$ cat src/rtl/mem_sequencer.sv
// Multicycle sequencer that shares one memory port between instruction fetch
// and data access. The MEM_TIMEOUT_EN macro adds a request watchdog and a HALT state.
module mem_sequencer #(
  parameter int TIMEOUT = 16
) (
  input  logic        clock,
  input  logic        reset,
  input  logic [31:0] pc,
  input  logic [31:0] alu_out,
  input  logic [31:0] dmem_wd,
  input  logic        is_load,
  input  logic        is_store,
  output logic        mem_req,
  output logic        mem_we,
  output logic [31:0] mem_addr,
  output logic [31:0] mem_wdata,
  input  logic [31:0] mem_rdata,
  input  logic        mem_ack,
  output logic [31:0] instruction,
  output logic [31:0] dmem_rd,
  output logic        commit,
  output logic        busy,
  output logic        mem_err
);

  typedef enum logic [2:0] {
    IDLE   = 3'd0,
    FETCH  = 3'd1,
    EXEC   = 3'd2,
    MEM    = 3'd3,
    COMMIT = 3'd4
`ifdef MEM_TIMEOUT_EN
    , HALT = 3'd5
`endif
  } state_t;

  if (TIMEOUT < 2 || TIMEOUT > 255) begin : g_bad_timeout
    $error("mem_sequencer: TIMEOUT must be in 2..255");
  end

  state_t      state;
  logic [31:0] addr_q;

  // The PC register loads on the same edge that enters FETCH, so the fetch
  // address is taken straight from pc, which is stable for the whole FETCH.
  assign mem_addr = (state == FETCH) ? pc : addr_q;

`ifdef MEM_TIMEOUT_EN
  logic [7:0] wait_cnt;
  logic       err_q;
  assign mem_err = err_q;
`else
  assign mem_err = 1'b0;
`endif

  always_ff @(posedge clock) begin
    if (reset) begin
      state       <= IDLE;
      mem_req     <= 1'b0;
      mem_we      <= 1'b0;
      addr_q      <= '0;
      mem_wdata   <= '0;
      instruction <= '0;
      dmem_rd     <= '0;
      commit      <= 1'b0;
      busy        <= 1'b0;
`ifdef MEM_TIMEOUT_EN
      wait_cnt    <= '0;
      err_q       <= 1'b0;
`endif
    end else begin
      commit <= 1'b0;
      case (state)
        IDLE: begin
          state   <= FETCH;
          mem_req <= 1'b1;
          mem_we  <= 1'b0;
          busy    <= 1'b1;
`ifdef MEM_TIMEOUT_EN
          wait_cnt <= '0;
`endif
        end
        FETCH: if (mem_ack) begin
          instruction <= mem_rdata;
          mem_req     <= 1'b0;
          state       <= EXEC;
        end
        EXEC: begin
          if (is_store || is_load) begin
            // store wins when both decode bits are set
            state     <= MEM;
            mem_req   <= 1'b1;
            mem_we    <= is_store;
            addr_q    <= alu_out;
            mem_wdata <= dmem_wd;
`ifdef MEM_TIMEOUT_EN
            wait_cnt  <= '0;
`endif
          end else begin
            state  <= COMMIT;
            commit <= 1'b1;
          end
        end
        MEM: if (mem_ack) begin
          if (!mem_we) dmem_rd <= mem_rdata;
          mem_req <= 1'b0;
          mem_we  <= 1'b0;
          state   <= COMMIT;
          commit  <= 1'b1;
        end
        COMMIT: begin
          state   <= FETCH;
          mem_req <= 1'b1;
          mem_we  <= 1'b0;
`ifdef MEM_TIMEOUT_EN
          wait_cnt <= '0;
`endif
        end
        default: ;
      endcase
`ifdef MEM_TIMEOUT_EN
      // Watchdog overrides the case above when a request goes unanswered too long.
      if ((state == FETCH || state == MEM) && !mem_ack) begin
        if (wait_cnt == 8'(TIMEOUT - 1)) begin
          err_q   <= 1'b1;
          mem_req <= 1'b0;
          busy    <= 1'b0;
          state   <= HALT;
        end else begin
          wait_cnt <= wait_cnt + 8'd1;
        end
      end
`endif
    end
  end

endmodule

$ cat config.mk
export PLATFORM = asap7
export DESIGN_NAME = mem_sequencer
export DESIGN_NICKNAME = d
export VERILOG_FILES = /design/src/rtl/mem_sequencer.sv
export SDC_FILE = /design/constraint.sdc
export NUM_CORES = 1
export LEC_CHECK = 0
export BUFFER_PORTS_ARGS = -buffer_cell BUFx3_ASAP7_75t_R
export CAP_MARGIN = 20
export CORE_AREA = 1 1 18.9 26.2
export CORNER = WC
export CTS_CLUSTER_SIZE = 28
export DETAILED_ROUTE_END_ITERATION = 12
export DIE_AREA = 0 0 19.9 27.2
export SETUP_SLACK_MARGIN = 50.0
export SLEW_MARGIN = 20
export SYNTH_ARGS = -nofsm -noshare
export SYNTH_HDL_FRONTEND = slang
export SYNTH_SLANG_ARGS = --single-unit
$ cat constraint.sdc
# times in ps, capacitances in fF
create_clock -name clock -period 500 [get_ports clock]
set_input_delay 50 -clock clock [delete_from_list [all_inputs] [get_ports clock]]
set_output_delay 50 -clock clock [all_outputs]
set_load 0.5 [all_outputs]
### Word level (Yosys, flattened, before mapping)

Index checks and enable logic that the tools add are counted.

| operators by class | value |
|---|---|
| add/subtract/negate cells | 0 |
| multipliers | 0 |
| div/mod/pow operators | 0 |
| magnitude comparators | 0 |
| equality and inequality tests | 8 |
| shifts and indexed selects | 0 |
| muxes and demuxes | 13 |
| bitwise gates (word level) | 1 |
| reductions and logical operators | 13 |

Operators with widths:

| operator | number |
|---|---|
| 2-to-1 mux 32 bit | 1 |
| one-hot mux 3 bit (4 select lines) | 1 |
| AND reduction 3 bit | 4 |
| 2-to-1 mux 3 bit | 3 |
| == test 3 x 2 -> 1 bit, second input constant | 2 |
| != test 2 bit, second input constant | 3 |
| one-hot mux 1 bit (3 select lines) | 2 |
| nonzero test 3 bit | 2 |
| 2-to-1 mux 1 bit | 5 |
| AND reduction 2 bit | 2 |
| nonzero test 4 bit | 1 |
| OR reduction 2 bit | 2 |
| == test 3 x 1 -> 1 bit, second input constant | 1 |
| == test 3 bit, second input constant | 1 |
| zero test 3 bit | 1 |
| != test 2 x 1 -> 1 bit, second input constant | 1 |
| one-hot mux 1 bit (2 select lines) | 1 |
| logical OR 1 bit | 1 |
| inverter 1 bit | 1 |

| word-level totals | value |
|---|---|
| register bits | 135 |
| bits in latches | 0 |
| memory bits (writable) | 0 |
| bits in read-only memories | 0 |
| input bits | 133 |
| output and inout bits | 133 |
| word-level logic and storage cells | 44 |
| memories kept | 0 |

### Logic depth before layout (Yosys ltp)

Gate-level depths: netlist of the first run.

| logic depth | value |
|---|---|
| depth after elaboration | 4 |
| depth in mapped cells | 7 |
| depth with buffers taken out | 3 |

### Worst setup path after synthesis of the first run

Ideal clock, no wire load.

| timing | value |
|---|---|
| path type | register to register |
| start point | register state[2] |
| end point | register addr_q[0] |
| setup time | 26.8 ps |
| data arrival time | 340.1 ps |
| required time | 473.2 ps |
| path slack | 133.0 ps |
| cell stages (with the launch flop) | 7 |
| buffers on the path | 3 |
| clock period less this slack | 367.0 ps |
| cells stage by stage | DFFHQNx1 > BUFx6f > OA211x2 > NAND2x2 > BUFx2 > OA211x2 > BUFx6f |

| between the ends | value |
|---|---|
| cells in the longest elaborated chain, start to end | 2 |

RTL lines:

| item | line | RTL |
|---|---|---|
| start: declaration | 41 | `state_t state;` |
| start signal: assignment | 58 | `state <= IDLE;` |
| start signal: assignment | 75 | `state <= FETCH;` |
| start signal: assignment | 86 | `state <= EXEC;` |
| == test 3 x 2 -> 1 bit | 73 | `case (state)` |
| AND reduction 2 bit (no source line) | - |  |
| end signal: assignment | 94 | `addr_q <= alu_out;` |
| end: declaration | 42 | `logic [31:0] addr_q;` |

No other way between the ends.
A chain may end at the register's enable or synchronous reset.

### Worst setup path in the final report of the first run

| timing | value |
|---|---|
| start point | register state[0] |
| end point | output port mem_addr[3] |

| between the ends | value |
|---|---|
| cells in the longest elaborated chain, start to end | 2 |

RTL lines:

| item | line | RTL |
|---|---|---|
| == test 3 x 1 -> 1 bit | 46 | `assign mem_addr = (state == FETCH) ? pc : addr_q;` |
| 2-to-1 mux 32 bit | 46 |  |
| end: declaration | 15 | `output logic [31:0] mem_addr,` |

No other way between the ends.

==> qor.txt, run 1 <==
status -> finished clean
CP Cell Sequence -> BUFx12f -> OR3x1 -> OA21x2 -> BUFx3
Worst path max stage delay -> 129 ps
CTS tree -> done
crit end category -> output port
full die area -> 541 sq um
fraction of layout instances using a drive strength above 1 -> 51.4%
Die Wd -> 19.9 um
die height -> 27.2 um
largest net degree at the start of global routing -> 65
first-pass GRT wire length -> 4180 um
post-route setup TNS -> 0 ps
fillers -> 1985
Buffers on Ports -> 264
Overflow after GRT -> 0
number of global-route vias before repair -> 7729
First-pass DRT Iterations -> 4
part of the power in registers -> 35.1%
Warnings, synthesis -> 1
Synth-to-Final Area Change -> 28.2%
arrival time worst endpoint -> 401 ps
Critical Path RT -> 450 ps
fin crit period -> 451 ps
H-tree depth -> 4
vias per inst -> 6.37
Final Hold Fails -> 0
Num Clock Sinks -> 135
most frequent cells in the layout -> BUFx3, INVx1, DFFHQNx1
Final Slew Violations -> 0
Ports -> 266
power density over the cells -> 6080 nW/um^2
number of diodes -> 0
Starting DRT DRC Count -> 130
Hold WC Path Type -> in2reg
maximum vdd ir drop -> 2620 uV
nets@finish -> 1169
Post-Syn Area -> 102 sq um
Max-slew headroom -> 34.3%
Post-Syn Nets -> 964
Setup crit start -> state[0]$_SDFFE_PP0P_
top cells by area, synth -> DFFHQNx1, OA211x2, BUFx2
fin util -> 29.1%
Max Root-Sink Buffers -> 2
max frequency -> 2220 MHz
DP Area -> 116 sq um
core area -> 449 sq um
DR vias -> 7861
Avg WL per Cell -> 2.26 um
Final Cell Area -> 130 sq um
CP bufs+invs -> 2
Max FO, Critical Path -> 31
GRT Util Overall -> 6.24%
final wirelength -> 2790 um
Antenna Violating Nets Remaining -> 0
commonest non-fill, non-tap cell in the layout -> BUFx3
Leakage -> 1850 nW
# setup viols final -> 0
RD Place Congestion -> 0.547
DRC Markers -> 0
critical path type -> reg2out
WHS -> 4.08 ps
Pwr Total -> 0.000793 W
num rows -> 93
slowest CP cell -> DFFHQNx3
Skew-Pair Late Insertion Delay -> 115 ps
Net Sw Frac -> 24.2%
cts bufs inserted -> 17
Yosys reg bits -> 135
DPL Wire Length -> 1980 um
post-synthesis sequential area ratio -> 38.7%
Clk pwr share -> 47.0%
Starting Density -> 22.7%
startpoint type of the worst setup path -> flop
Worst-path clk slew -> 21 ps
Max-Cap Viols -> 0
top-area cell type share of the netlist area -> 38.7%
Max Clock Skew -> 9.07 ps
syn avg cell area -> 0.123 sq um
worst r2r src -> state[0]$_SDFFE_PP0P_
Root Driver -> BUFx8
post-synth cell types -> 26
hold_sp -> mem_rdata[13]
critical path's top delay family -> flip-flops
Mapped Cells -> 831
Gate power share -> 17.9%
RSZ-0062 raised after global routing -> true
Final Cycle Share -> 90.1%
largest area contributor in the netlist -> DFFHQNx1
Psw -> 0.000192 W
Worst-Margin Slew -> 210 ps
P_int -> 0.000600 W
## Yosys cell counts, drive strengths merged
| cell type | instances |
|---|---|
| DFFHQN | 135 |
| OA211 | 98 |
| AO32 | 1 |
| OR2 | 1 |
| TIELO | 1 |
| AO21 | 64 |
| AOI21 | 2 |
| OR3 | 33 |
| INV | 170 |
| AND4 | 1 |
| AOI221 | 32 |
| OA21 | 37 |
| BUF | 174 |
| AND2 | 2 |
| AOI211 | 2 |
| OR4 | 33 |
| OA31 | 2 |
| NOR2 | 3 |
| NAND2 | 2 |
| OR5 | 1 |
| AO31 | 1 |
| AND3 | 36 |
## logic make-up after synthesis
family / synth area share, %
AOI/OAI and AO/OA: 28.2
and+or+nand+nor: 10.2
buffers and inverters: 22.9
other: 0.0430
DFF: 38.7
## worst min-delay path, stage by stage
cell and delay [ps]:
BUFx3 22, INVx1 10, AND3x1 35, AOI221x1 20
## stage by stage
| stage | std cells | setup slack (ps) |
|---|---|---|
| 2_1_floorplan | 831 | 133 |
| 6_report | 1235 | 49.3 |
| 5_1_grt | 1235 | 33.6 |
| 3_5_place_dp | 1129 | 62.4 |
| 3_3_place_gp | 1129 | 63.5 |
| 4_1_cts | 1235 | 47.0 |
## cell type report
cell class	count	area, sq um	area share [%]
multi-input combinational	351	39.1	30.0
tie	1	0.0437	0.0335
inverter	170	7.52	5.77
clock inverter	7	1.02	0.782
sequential	135	39.4	30.2
tap	186	5.42	4.16
clock buffer	25	7.10	5.44
timing repair buffer	360	30.9	23.7
## per-layer routing
metal  wire length, um  vias to the layer above  track usage [%]
M1                   -                     3116                -
M2                1050                     4139             13.3
M3                1230                      500             11.7
M4                 386                      106             3.77
M5                 114                        0             2.06
M6                   0                        0                0
M7                   0                        -                0
## path summary, 6_finish.rpt
check / to / cells past startpoint / slack (ps)
setup / recovery: mem_addr[3] / 4 / 49
hold / removal: dmem_rd[13]$_SDFFE_PP0P_ / 4 / 4
setup reg to reg: mem_wdata[8]$_SDFFE_PP0P_ / 5 / 62
hold reg to reg: dmem_rd[1]$_SDFFE_PP0P_ / 1 / 91
## registers in the layout (all words and copies together), names as in the netlist
| register | flops |
|---|---|
| addr_q | 32 |
| dmem_rd | 32 |
| instruction | 32 |
| mem_wdata | 32 |
| state | 3 |
| busy | 1 |
| commit | 1 |
| mem_req | 1 |
| mem_we | 1 |
## repair_timing
item / CTS / global route
gates cloned: 0 / 0
setup endpoints to repair: 32 / 96
pin swaps: 1 / 1
hold buffers: 69 / 0
setup buffers: 5 / 0
gates resized for setup: 17 / 8
endpoints found under the hold margin: 76 / 0
## power groups by stage
stage / logic [W] / clock network [W] / registers (W)
4_1_cts: 0.000144 / 0.000380 / 0.000278
2_1_floorplan: 0.0000981 / 0 / 0.000285
3_3_place_gp: 0.000132 / 0 / 0.000286
3_5_place_dp: 0.000133 / 0 / 0.000286
6_report: 0.000142 / 0.000373 / 0.000278
5_1_grt: 0.000150 / 0.000389 / 0.000278
Note: power is estimated with default switching activity, not from simulation.
==> run 2, diff against run 1 <==
--- a/config.mk
+++ b/config.mk
@@ -7,11 +7,11 @@
 export LEC_CHECK = 0
 export BUFFER_PORTS_ARGS = -buffer_cell BUFx3_ASAP7_75t_R
 export CAP_MARGIN = 20
-export CORE_AREA = 1 1 18.9 26.2
+export CORE_AREA = 1 1 14.8 20.5
 export CORNER = WC
 export CTS_CLUSTER_SIZE = 28
 export DETAILED_ROUTE_END_ITERATION = 12
-export DIE_AREA = 0 0 19.9 27.2
+export DIE_AREA = 0 0 15.8 21.5
 export SETUP_SLACK_MARGIN = 50.0
 export SLEW_MARGIN = 20
 export SYNTH_ARGS = -nofsm -noshare
==> run 2 against run 1 <==
  * Setup slack lost 14 ps
  * Non-clock buffer count is 109 higher
  * Via count rose by 6.0%
  * Global-route usage rose by 3.2 points
  * Power decreased by 8.2%
  * Register-to-register slack lost 5 ps
  * Count of clock-buffer cells in the layout grew 1
  * Cell count up 5.2%
  * Maximum frequency is 3.1% lower
  * Clock power is 21% lower
  * Critical path type unchanged
  * Largest cell class is now buffers
  * Largest power group unchanged
==> qor.txt, run 2 (synthesis gave the netlist of run 1 again) <==
status -> finished clean
Worst path max stage delay -> 113 ps
cts bufs inserted -> 17
post-route setup TNS -> 0 ps
number of global-route vias before repair -> 7950
arrival time worst endpoint -> 415 ps
Psw -> 0.000173 W
WHS -> 17.2 ps
maximum vdd ir drop -> 2320 uV
Ports -> 266
crit end category -> output port
Final Hold Fails -> 0
Worst-Margin Slew -> 244 ps
Clk pwr share -> 40.3%
num rows -> 71
GRT Util Overall -> 9.42%
Buffers on Ports -> 264
critical path type -> reg2out
Starting DRT DRC Count -> 215
nets@finish -> 1278
Root Driver -> BUFx4
largest net degree at the start of global routing -> 65
die height -> 21.5 um
P_int -> 0.000554 W
first-pass GRT wire length -> 4050 um
CP Cell Sequence -> BUFx6f -> BUFx12f -> OR3x1 -> OA21x2 -> BUFx3
slowest CP cell -> DFFHQNx3
Max FO, Critical Path -> 14
Pwr Total -> 0.000729 W
startpoint type of the worst setup path -> flop
vias per inst -> 6.41
Worst-path clk slew -> 24 ps
Skew-Pair Late Insertion Delay -> 124 ps
reg2reg setup slack -> 57 ps
most frequent cells in the layout -> BUFx3, BUFx2, INVx1
Net Sw Frac -> 23.7%
Final Cycle Share -> 93.0%
fraction of layout instances using a drive strength above 1 -> 56.0%
DPL Wire Length -> 1780 um
Overflow after GRT -> 0
Max-slew headroom -> 23.9%
critical path's top delay family -> flip-flops
max frequency -> 2150 MHz
Die Wd -> 15.8 um
power density over the cells -> 5340 nW/um^2
Num Clock Sinks -> 135
H-tree depth -> 4
commonest non-fill, non-tap cell in the layout -> BUFx3
Finished Layout Cells -> 1299
Hold WC Path Type -> in2reg
CTS tree -> done
number of diodes -> 0
Critical Path RT -> 450 ps
core area -> 264 sq um
Antenna Violating Nets Remaining -> 0
RSZ-0062 raised after global routing -> true
Avg WL per Cell -> 2.07 um
part of the power in registers -> 38.0%
Post-Place Cells -> 1083
Gate power share -> 21.6%
full die area -> 340 sq um
Max Root-Sink Buffers -> 2
RD Place Congestion -> 0.556
Starting Density -> 38.6%
Leakage -> 1940 nW
final wirelength -> 2690 um
# setup viols final -> 0
DRC Markers -> 0
First-pass DRT Iterations -> 4
CP bufs+invs -> 3
Max-Cap Viols -> 0
Synth-to-Final Area Change -> 34.0%
Max Clock Skew -> 7.27 ps
Final Slew Violations -> 0
DR vias -> 8329
fin crit period -> 465 ps
run 2: final timing paths:
check | start | to | depth (start not counted)
max | state[0]$_SDFFE_PP0P_ | mem_addr[17] | 5
min | mem_rdata[31] | dmem_rd[31]$_SDFFE_PP0P_ | 5
max reg2reg | state[0]$_SDFFE_PP0P_ | addr_q[24]$_SDFFE_PP0P_ | 6
min reg2reg | dmem_rd[16]$_SDFFE_PP0P_ | dmem_rd[16]$_SDFFE_PP0P_ | 1
run 2: routing by layer:
layer  GRT usage, %  wire, um  part of all wire (%)
M2             19.3       963                    36
M3             18.8      1290                    48
M4             4.44       283                    11
M5             3.63       151                   5.6
M6                0         0                     0
M7                0         0                     0
run 2: power by group through the flow:
stage                      logic, W  registers, W  clock network [W]
final                      0.000158      0.000277           0.000294
after global routing       0.000165      0.000277           0.000307
after CTS                  0.000157      0.000277           0.000298
after detailed placement   0.000132      0.000286                  0
after global placement     0.000132      0.000286                  0
after floorplan           0.0000981      0.000285                  0
run 2: worst reg2reg max path, stage delays in order, from the launching register on:
cell and delay, ps:
DFFHQNx3 113, BUFx2 42, BUFx2 31, OA211x2 69, NAND2x2 20, BUFx8 61
OA211x2 84
run 2: through the flow:
step | worst slack, ps | cell area (sq um) | util, %
after detailed placement | 80.3 | 115 | 43.7
after floorplan | 133 | 102 | -
after global placement | 86.5 | 115 | 43.7
final | 34.9 | 136 | 51.7
after global routing | 17.4 | 136 | 51.7
after CTS | 30.7 | 136 | 51.5
run 2: final cells by class:
type	count	area, sq um
clock buffers	26	5.60
clock inverters	5	0.671
fillers	1384	128
inverters	170	7.49
multi-input cells	351	39.2
flip-flops and latches	135	39.4
well taps	142	4.14
tie cells	1	0.0437
repair buffers	469	39.8
run 2: timing repair:
action / in CTS / in global routing
pin swaps: 2 / 2
gates cloned: 4 / 1
hold buffers: 169 / 0
endpoints found under the setup margin: 32 / 161
endpoints found under the hold margin: 131 / 0
gates resized for setup: 24 / 15
setup buffers: 10 / 1
==> run 3, diff against run 2 <==
==> constraint.sdc (replaced) <==
# times in ps, capacitances in fF
create_clock -name clock -period 430 [get_ports clock]
set_input_delay 43 -clock clock [delete_from_list [all_inputs] [get_ports clock]]
set_output_delay 43 -clock clock [all_outputs]
set_load 0.5 [all_outputs]
==> run 3 against run 2 <==
  * The run now ends with setup timing unresolved
  * Wire length is 3.9% higher
  * Die area stayed put
  * Register-to-register slack worse by 97 ps
  * Critical endpoint is now mem_addr[14]
  * Non-clock buffer count is 12 higher
  * Hold slack worse by 6.4 ps
  * Largest power group is now registers
  * Critical path type unchanged
  * Sequential share of layout area is 0.38 points lower
  * Cell count is 0.92% higher
  * Highest routed layer unchanged
  * Combinational power is 20% higher
==> qor.txt, run 3 (synthesis gave the netlist of run 1 again) <==
status -> finished, violations left
failing checks -> setup timing
startpoint type of the worst setup path -> flop
Worst-path clk slew -> 23 ps
final worst slack -> -45.3 ps
crit end category -> output port
number of diodes -> 0
H-tree depth -> 4
number of global-route vias before repair -> 8143
Max-slew headroom -> 35.2%
Pwr Total -> 0.000827 W
Critical Path RT -> 387 ps
power density over the cells -> 5980 nW/um^2
core area -> 264 sq um
Leakage -> 2010 nW
Skew-Pair Late Insertion Delay -> 125 ps
Max FO, Critical Path -> 16
fin crit period -> 475 ps
first-pass GRT wire length -> 4210 um
slowest CP cell -> DFFHQNx3
Setup crit start -> state[0]$_SDFFE_PP0P_
full die area -> 340 sq um
Synth-to-Final Area Change -> 35.7%
Die Wd -> 15.8 um
WHS -> 10.8 ps
most frequent cells in the layout -> BUFx3, BUFx2, INVx1
max frequency -> 2100 MHz
Worst path max stage delay -> 128 ps
First-pass DRT Iterations -> 3
Final Slew Violations -> 0
num rows -> 71
post-route setup TNS -> -3710 ps
Max-Cap Viols -> 0
maximum vdd ir drop -> 2680 uV
CP Cell Sequence -> BUFx16f -> NOR2x2 -> BUFx6f -> OA21x2 -> BUFx3
Ports -> 266
commonest non-fill, non-tap cell in the layout -> BUFx3
Num Clock Sinks -> 135
Buffers on Ports -> 264
critical path's top delay family -> flip-flops
CTS tree -> done
nets@finish -> 1290
# setup viols final -> 97
die height -> 21.5 um
Starting DRT DRC Count -> 136
fraction of layout instances using a drive strength above 1 -> 56.5%
Worst-Margin Slew -> 207 ps
Avg WL per Cell -> 2.13 um
largest net degree at the start of global routing -> 52
RD Place Congestion -> 0.550
arrival time worst endpoint -> 432 ps
Max Clock Skew -> 7.92 ps
M4 wire length -> 278 um
DR vias -> 8398
worst r2r src -> state[0]$_SDFFE_PP0P_
cts bufs inserted -> 17
RSZ-0062 raised after global routing -> true
CP bufs+invs -> 3
Max Root-Sink Buffers -> 2
DPL Wire Length -> 1800 um
vias per inst -> 6.41
wl on M2 -> 986 um
Overflow after GRT -> 0
Final Hold Fails -> 0
critical path type -> reg2out
GRT Util Overall -> 9.74%
final wirelength -> 2800 um
Root Driver -> BUFx4
Hold WC Path Type -> in2reg
M3 WL post-DR -> 1390 um
pre-CTS setup slack -> 38.8 ps
DRC Markers -> 0
Final Cycle Share -> 111%
Starting Density -> 38.6%
hold_sp -> reset
Antenna Violating Nets Remaining -> 0
uppermost routed layer -> M5
[run 3: layer usage]
metal | global-route usage [%] | up-vias
M4 | 4.32 | 149
M6 | 0 | 0
M1 | - | 3357
M5 | 3.50 | 0
M2 | 19.5 | 4405
M3 | 20.2 | 487
M7 | 0 | -
[run 3: worst reg2reg max path, delay by kind of cell, from the launching register on]
family                 cells  stage delay, ps
buffers and inverters      5             171
AO/OA/AOI/OAI              3             160
flip-flops                 1             128
[run 3: layout make-up]
type / instances / area [sq um]
clock buffer: 23 / 4.84
inverter: 170 / 7.54
timing repair buffer: 481 / 42.4
fill: 1416 / 126
tap: 142 / 4.14
tie: 1 / 0.0437
clock inverter: 8 / 0.671
multi-input combinational: 351 / 39.2
sequential: 135 / 39.4
[run 3: repair_timing]
action | CTS | global route
endpoints found under the hold margin | 133 | 0
gates resized for setup | 59 | 18
endpoints found under the setup margin | 161 | 163
hold buffers | 168 | 0
pin swaps | 3 | 3
gates cloned | 9 | 2
setup buffers | 11 | 4
[run 3: per-stage QoR]
stage          instances  utilization [%]  cell area (sq um)
6_report            1311             52.4                138
5_1_grt             1311             52.4                138
4_1_cts             1305             52.0                137
3_5_place_dp        1086             43.8                116
3_3_place_gp        1086             43.8                116
2_1_floorplan        831                -                102
[run 3: path summary, 6_finish.rpt]
| kind | endpoint | depth (start not counted) | slack, ps |
|---|---|---|---|
| worst max-delay path | mem_addr[14] | 5 | -45 |
| worst max register to register | mem_wdata[9]$_SDFFE_PP0P_ | 8 | -41 |
| worst min register to register | dmem_rd[24]$_SDFFE_PP0P_ | 1 | 90 |
| worst min-delay path | mem_we$_SDFFE_PP0P_ | 4 | 11 |
[run 3: power breakdown]
part	internal, W	switching (W)	total (W)
registers	0.000317	0.00000527	0.000322
logic	0.000113	0.0000748	0.000190
clock network	0.000192	0.000123	0.000315
total	0.000622	0.000203	0.000827
